<file path="config.mk">
export PLATFORM = asap7
export DESIGN_NAME = elastic_pipelined_alu
export DESIGN_NICKNAME = d
export VERILOG_FILES = /design/src/rtl/elastic_pipelined_alu.sv
export SDC_FILE = /design/constraint.sdc
export NUM_CORES = 2
export LEC_CHECK = 0
export BUFFER_PORTS_ARGS = -buffer_cell BUFx2_ASAP7_75t_R
export CAP_MARGIN = 20
export CORE_UTILIZATION = 30
export CORNER = BC
export CTS_BUF_LIST = BUFx4_ASAP7_75t_R
export DETAILED_ROUTE_END_ITERATION = 10
export PLACE_DENSITY_LB_ADDON = 0.12
export SLEW_MARGIN = 5
export SYNTH_ARGS = -nofsm -noshare
export SYNTH_HDL_FRONTEND = slang
export SYNTH_SLANG_ARGS = --single-unit
</file>
<file path="constraint.sdc">
# times in ps, capacitances in fF
create_clock -name clk -period 860 [get_ports clk]
set_input_delay 86 -clock clk [delete_from_list [all_inputs] [get_ports clk]]
set_output_delay 86 -clock clk [all_outputs]
set_load 5 [all_outputs]
</file>
<file path="src/rtl/elastic_pipelined_alu.sv">
`default_nettype none
// ============================================================================
// Module   : elastic_pipelined_alu
// Summary  : Valid/stop elastic ALU, per-opcode latency, output result FIFO.
//            Define ELASTIC_ALU_DIV_EN to build the multi-cycle divider (op 4).
// Revision : 1.0 - initial release
// ============================================================================
module elastic_pipelined_alu #(
    parameter int DATA_WIDTH    = 32,
    parameter int ADDRESS_WIDTH = 16,
    parameter int OP_WIDTH      = 4,
    parameter int OUT_DEPTH     = 2,
    parameter int MUL_CYCLE     = 2,
    parameter int DIV_CYCLE     = 4
) (
    input  logic                     clk,
    input  logic                     reset_n,
    input  logic [DATA_WIDTH-1:0]    input_data_1,
    input  logic [DATA_WIDTH-1:0]    input_data_2,
    input  logic [OP_WIDTH-1:0]      op,
    input  logic [DATA_WIDTH-1:0]    const_data,
    output logic [ADDRESS_WIDTH-1:0] memory_read_address,
    input  logic [DATA_WIDTH-1:0]    memory_read_data,
    input  logic                     valid_input,
    output logic                     stop_input,
    output logic [DATA_WIDTH-1:0]    output_data,
    output logic                     valid_output,
    input  logic                     stop_output,
    output logic                     switch_context
);

    localparam logic [OP_WIDTH-1:0] c_OP_ADD   = OP_WIDTH'(1);
    localparam logic [OP_WIDTH-1:0] c_OP_SUB   = OP_WIDTH'(2);
    localparam logic [OP_WIDTH-1:0] c_OP_MUL   = OP_WIDTH'(3);
`ifdef ELASTIC_ALU_DIV_EN
    localparam logic [OP_WIDTH-1:0] c_OP_DIV   = OP_WIDTH'(4);
`endif
    localparam logic [OP_WIDTH-1:0] c_OP_CONST = OP_WIDTH'(5);
    localparam logic [OP_WIDTH-1:0] c_OP_LOAD  = OP_WIDTH'(6);
    localparam logic [OP_WIDTH-1:0] c_OP_OUT   = OP_WIDTH'(7);
    localparam logic [OP_WIDTH-1:0] c_OP_ROUTE = OP_WIDTH'(8);

    localparam int c_LAT_BASE = (MUL_CYCLE > 2) ? MUL_CYCLE : 2;
`ifdef ELASTIC_ALU_DIV_EN
    localparam int c_MAX_LAT  = (DIV_CYCLE > c_LAT_BASE) ? DIV_CYCLE : c_LAT_BASE;
`else
    // DIV_CYCLE is accepted but has no effect without the divider.
    localparam int c_MAX_LAT  = c_LAT_BASE + (DIV_CYCLE - DIV_CYCLE);
`endif
    localparam int c_CNT_W    = $clog2(c_MAX_LAT + 1);
    localparam int c_PTR_W    = (OUT_DEPTH > 1) ? $clog2(OUT_DEPTH) : 1;
    localparam int c_FCNT_W   = $clog2(OUT_DEPTH + 1);

    typedef enum logic [0:0] {
        S_IDLE = 1'b0,
        S_EXEC = 1'b1
    } state_t;

    state_t                  r_state;
    state_t                  w_state_nxt;
    logic [c_CNT_W-1:0]      r_cnt;
    logic [c_CNT_W-1:0]      w_cnt_nxt;
    logic [c_CNT_W-1:0]      w_lat_in;
    logic [OP_WIDTH-1:0]     r_op;
    logic [DATA_WIDTH-1:0]   r_opa;
    logic [DATA_WIDTH-1:0]   r_opb;
    logic [DATA_WIDTH-1:0]   r_const;
    logic [ADDRESS_WIDTH-1:0] r_addr;

    logic                    w_accept;
    logic                    w_push;
    logic                    w_pop;
    logic                    w_full;
    logic [DATA_WIDTH-1:0]   w_push_data;

    logic [DATA_WIDTH-1:0]   r_mem [OUT_DEPTH];
    logic [c_PTR_W-1:0]      r_rd_ptr;
    logic [c_PTR_W-1:0]      r_wr_ptr;
    logic [c_FCNT_W-1:0]     r_count;

    function automatic logic [c_CNT_W-1:0] op_latency(input logic [OP_WIDTH-1:0] o);
        case (o)
            c_OP_MUL:  op_latency = c_CNT_W'(MUL_CYCLE);
`ifdef ELASTIC_ALU_DIV_EN
            c_OP_DIV:  op_latency = c_CNT_W'(DIV_CYCLE);
`endif
            c_OP_LOAD: op_latency = c_CNT_W'(2);
            default:   op_latency = c_CNT_W'(1);
        endcase
    endfunction

    // Load data is not produced here; it comes straight from memory_read_data.
    function automatic logic [DATA_WIDTH-1:0] alu_result(
        input logic [OP_WIDTH-1:0]   o,
        input logic [DATA_WIDTH-1:0] a,
        input logic [DATA_WIDTH-1:0] b,
        input logic [DATA_WIDTH-1:0] c
    );
        case (o)
            c_OP_ADD:             alu_result = a + b;
            c_OP_SUB:             alu_result = a - b;
            c_OP_MUL:             alu_result = a * b;
`ifdef ELASTIC_ALU_DIV_EN
            c_OP_DIV:             alu_result = (b == '0) ? '1 : a / b;
`endif
            c_OP_CONST:           alu_result = c;
            c_OP_OUT, c_OP_ROUTE: alu_result = a;
            default:              alu_result = '0;
        endcase
    endfunction

    function automatic logic [c_PTR_W-1:0] ptr_inc(input logic [c_PTR_W-1:0] p);
        ptr_inc = (p == c_PTR_W'(OUT_DEPTH - 1)) ? '0 : p + c_PTR_W'(1);
    endfunction

    assign w_full         = (r_count == c_FCNT_W'(OUT_DEPTH));
    assign stop_input     = (r_state == S_EXEC) | w_full;
    assign w_accept       = valid_input & ~stop_input;
    assign valid_output   = (r_count != '0);
    assign w_pop          = valid_output & ~stop_output;
    assign switch_context = w_pop;
    assign output_data    = valid_output ? r_mem[r_rd_ptr] : '0;

    // Address is presented in the accept cycle so the synchronous memory
    // latches it at the accept edge; the register then holds it afterwards.
    assign memory_read_address = w_accept ? input_data_1[ADDRESS_WIDTH-1:0] : r_addr;

    always_ff @(posedge clk or negedge reset_n) begin
        if (!reset_n) begin
            r_state <= S_IDLE;
            r_cnt   <= '0;
        end else begin
            r_state <= w_state_nxt;
            r_cnt   <= w_cnt_nxt;
        end
    end

    always_comb begin
        w_state_nxt = r_state;
        w_cnt_nxt   = r_cnt;
        w_push      = 1'b0;
        w_push_data = '0;
        w_lat_in    = op_latency(op);
        case (r_state)
            S_IDLE: begin
                if (w_accept) begin
                    if (w_lat_in == c_CNT_W'(1)) begin
                        w_push      = 1'b1;
                        w_push_data = alu_result(op, input_data_1, input_data_2, const_data);
                    end else begin
                        w_state_nxt = S_EXEC;
                        w_cnt_nxt   = w_lat_in - c_CNT_W'(1);
                    end
                end
            end
            S_EXEC: begin
                if (r_cnt == c_CNT_W'(1)) begin
                    w_push      = 1'b1;
                    w_push_data = (r_op == c_OP_LOAD) ? memory_read_data
                                                      : alu_result(r_op, r_opa, r_opb, r_const);
                    w_state_nxt = S_IDLE;
                    w_cnt_nxt   = '0;
                end else begin
                    w_cnt_nxt = r_cnt - c_CNT_W'(1);
                end
            end
            default: begin
                w_state_nxt = S_IDLE;
                w_cnt_nxt   = '0;
            end
        endcase
    end

    always_ff @(posedge clk or negedge reset_n) begin
        if (!reset_n) begin
            r_op    <= '0;
            r_opa   <= '0;
            r_opb   <= '0;
            r_const <= '0;
            r_addr  <= '0;
        end else if (w_accept) begin
            r_op    <= op;
            r_opa   <= input_data_1;
            r_opb   <= input_data_2;
            r_const <= const_data;
            r_addr  <= input_data_1[ADDRESS_WIDTH-1:0];
        end
    end

    // Storage needs no reset: output_data is masked while the FIFO is empty.
    always_ff @(posedge clk) begin
        if (w_push) begin
            r_mem[r_wr_ptr] <= w_push_data;
        end
    end

    always_ff @(posedge clk or negedge reset_n) begin
        if (!reset_n) begin
            r_rd_ptr <= '0;
            r_wr_ptr <= '0;
            r_count  <= '0;
        end else begin
            if (w_push) begin
                r_wr_ptr <= ptr_inc(r_wr_ptr);
            end
            if (w_pop) begin
                r_rd_ptr <= ptr_inc(r_rd_ptr);
            end
            case ({w_push, w_pop})
                2'b10:   r_count <= r_count + c_FCNT_W'(1);
                2'b01:   r_count <= r_count - c_FCNT_W'(1);
                default: r_count <= r_count;
            endcase
        end
    end

endmodule
`default_nettype wire

</file>
==> summary.txt <==
Critical path
  • CP max FO: 12
  • CP Capture Type: register
  • Critical path type: reg -> reg
  • Startpoint types: register
  • CP arrival: 876 ps
  • CP required: ~900 ps

Clocking
  • CTS root buffer: BUFx4
  • Clk slew on worst S/H paths: 30 ps
  • Depth of the CTS H-tree: 4
  • Later-pin clock latency in the skew report: about 70 ps
  • CTS Sinks: between 150 and 200
  • TritonCTS Buffers: 17
  • CTS tree: built
  • Cts hold-fix bufs: 0
  • CTS Buffer Depth: 2

Route
  • Drt first-iter violations: about 980
  • Wirelength per Cell: 3.48 um
  • Remaining DRCs: 0
  • Drt total wl: approximately 17000 um
  • Post-route ant nets: 0
  • Vias after detailed routing: roughly 38000
  • DR pass1 iterations: 4
  • Drt via density: 7.90

Logic synthesis
  • Synth area leader: FAx1
  • Post-synth top area share: about 17%
  • Post-Syn Area: between 400 and 500 sq um
  • Mean area per synthesized cell: 0.115 sq um
  • Yosys warning count: 1
  • Most frequent cell after synthesis: INVx1
  • Share of synthesized registers carrying an async set or reset: between 60% and 70%
  • Synth cell count leaders: INVx1, NOR2x1, FAx1
  • Distinct cell type count after synthesis: 51
  • Top FF cell, synth: DFFASRHQNx1
  • Top cells by area, synth: FAx1, NOR2x1, DFFASRHQNx1
  • FF+latch count, synth: approximately 190
  • Synthesized instance count: 4172
  • Register area share after synthesis: between 10 and 15%

Finish
  • Ant diodes: 0
  • Post-layout util: 32.1%
  • Fraction of layout cells with a size suffix above 1: ~30%
  • Layout Nets: ~4900
  • Synth-to-Final Area Change: 6.24%
  • FILL cells: between 8000 and 9000

Floorplan
  • Core Footprint: about 1600 sq um
  • I/O pin cnt: around 190
  • Die Y: 41.9 um
  • Die width: around 42 um
  • Die area: roughly 1800 sq um
  • Starting Density: between 30% and 40%
  • Cell Rows: 147

STA
  • Setup-failing EPs final: 0
  • Max-slew headroom: about 15%
  • Worst-margin pin slew: 271 ps
  • Final worst-path cycle share: 95.1%
  • Slew Limit Fails: 0
  • Hold Vio Cnt, Final: 0
  • Post-route clock skew: roughly 8.6 ps
  • Tmin final: about 800 ps
  • Fmax: 1220 MHz
  • TNS Setup: 0 ps
  • RSZ-0062 raised after global routing: no

Placed design
  • GPL Wtd Cong: between 0.6 and 0.7
  • IO Port Bufs: between 150 and 200
  • Dpl hpwl: around 14000 um

Global routing
  • Overall Global Routing Usage: 11.2%
  • Vias in the first global route: between 30000 and 40000
  • Global-route wire length before repair: about 23000 um
  • GR Overflow Total: 0
  • Largest net degree at the start of global routing: 86

Flow run
  • Max-Cap Viols: 0

Run status
  • Status: complete, no violations

Min path
  • Worst min-delay path category: in -> async
==> cells by family (layout without fill, tap and decap cells) <==
logic type,count (synthesis),after routing,share of synthesized area (%)
buffers and inverters,1117,1206,12.1
adders and majority gates,464,464,18.9
xor gates and xnor gates,367,367,12.3
DFF,187,187,13.7
AOI/OAI and AO/OA,719,719,18.2
other,1,123,0.00916
and+or+nand+nor,1317,1317,24.8
==> cell usage in the layout (no fill, tap or decap), drive strengths merged, types with 15 or more instances in the layout <==
cell type,n
OA21,130
NOR2,598
OA211,78
OAI21,41
FA,403
INV,837
AOI21,50
DFFHQN,64
OR3,92
XNOR2,252
XOR2,115
OR2,122
AO221,32
DFFASRHQN,123
AO22,15
NAND2,170
AO21,195
AND3,115
AND4,27
OR4,45
AO222,53
AND2,104
BUF,362
TIEHI,123
OA31,20
AOI22,17
MAJ,61
AO32,33
==> cell type report <==
class | count | area [sq um] | share of cell area, %
Clock buffer | 17 | 1.74 | 0.342
Timing Repair Buffer | 345 | 29.3 | 5.77
Clock inverter | 15 | 3.94 | 0.776
Sequential cell | 187 | 65.3 | 12.9
Tap cell | 368 | 10.7 | 2.11
Multi-Input combinational cell | 2867 | 355 | 69.9
Tie cell | 123 | 5.38 | 1.06
Inverter | 829 | 36.3 | 7.15
==> path summary, 6_finish.rpt <==
| check | start | endpoint | slack, ps | cells past startpoint |
|---|---|---|---|---|
| worst max-delay path | r_opa[11]$_DFFE_PN0P_ | r_mem[1][23]$_DFFE_PP_ | 43 | 26 |
| worst min-delay path | reset_n | r_const[6]$_DFFE_PN0P_ | 18 | 1 |
| worst max register to register | r_opa[11]$_DFFE_PN0P_ | r_mem[1][23]$_DFFE_PP_ | 43 | 26 |
| worst min register to register | r_addr[9]$_DFF_PN0_ | r_addr[9]$_DFF_PN0_ | 36 | 1 |
| max in group asynchronous | reset_n | r_opa[9]$_DFFE_PN0P_ | 664 | 2 |
| min in group clk | input_data_2[22] | r_opb[22]$_DFFE_PN0P_ | 33 | 2 |
==> what timing repair did <==
action	4_1_cts	5_1_grt
resized for setup	0	0
endpoints found under the setup margin	0	2
setup buffers	0	2
==> per-layer routing <==
| layer | share of wire [%] | wire, um | up-vias | track usage, % |
|---|---|---|---|---|
| M2 | 43 | 7040 | 22654 | 28.3 |
| M4 | 8.2 | 1360 | 200 | 2.73 |
| M7 | 0 | 0 | - | 0 |
| M5 | 1.8 | 291 | 2 | 1.34 |
| M6 | 0 | 0 | 0 | 0 |
| M1 | - | - | 12599 | - |
| M3 | 47 | 7840 | 2059 | 21.9 |
==> stage by stage <==
step	cell area, sq um	instances	hold slack, ps	setup slack [ps]
after global placement	502	4717	35.2	33.1
after global routing	507	4751	8.98	12.1
after CTS	507	4749	16.4	26.2
after detailed placement	502	4717	35.3	31.4
final	507	4751	18.3	42.5
after floorplan	483	4294	34.3	37.8
==> sequential cells by signal (all words and copies together) (netlist names) <==
signal / flops
r_const: 32
r_op: 4
r_cnt: 2
r_opb: 32
r_state: 1
r_rd_ptr: 1
r_wr_ptr: 1
r_count: 2
r_opa: 32
r_mem: 64
r_addr: 16
==> critical path: stages, from the launching register on <==
cell and delay (ps):
DFFASRHQNx1 94, BUFx3 34, BUFx3 26, NOR2x1 16, FAx1 32, INVx1 15, FAx1 33, INVx1 14
FAx1 34, INVx1 15, FAx1 51, XOR2x2 36, AND3x1 27, NOR2x1 16, FAx1 30, INVx1 14
FAx1 64, XOR2x2 39, NAND2x1 9, OR3x1 22, OA211x2 33, OA31x2 27, OA31x2 24, XNOR2x2 23
AO221x1 20, AO32x1 22, OA21x2 18
Power is left out: the tool's default activity adds up to more than one toggle a clock period on the data nets, which glitch-free logic cannot reach.
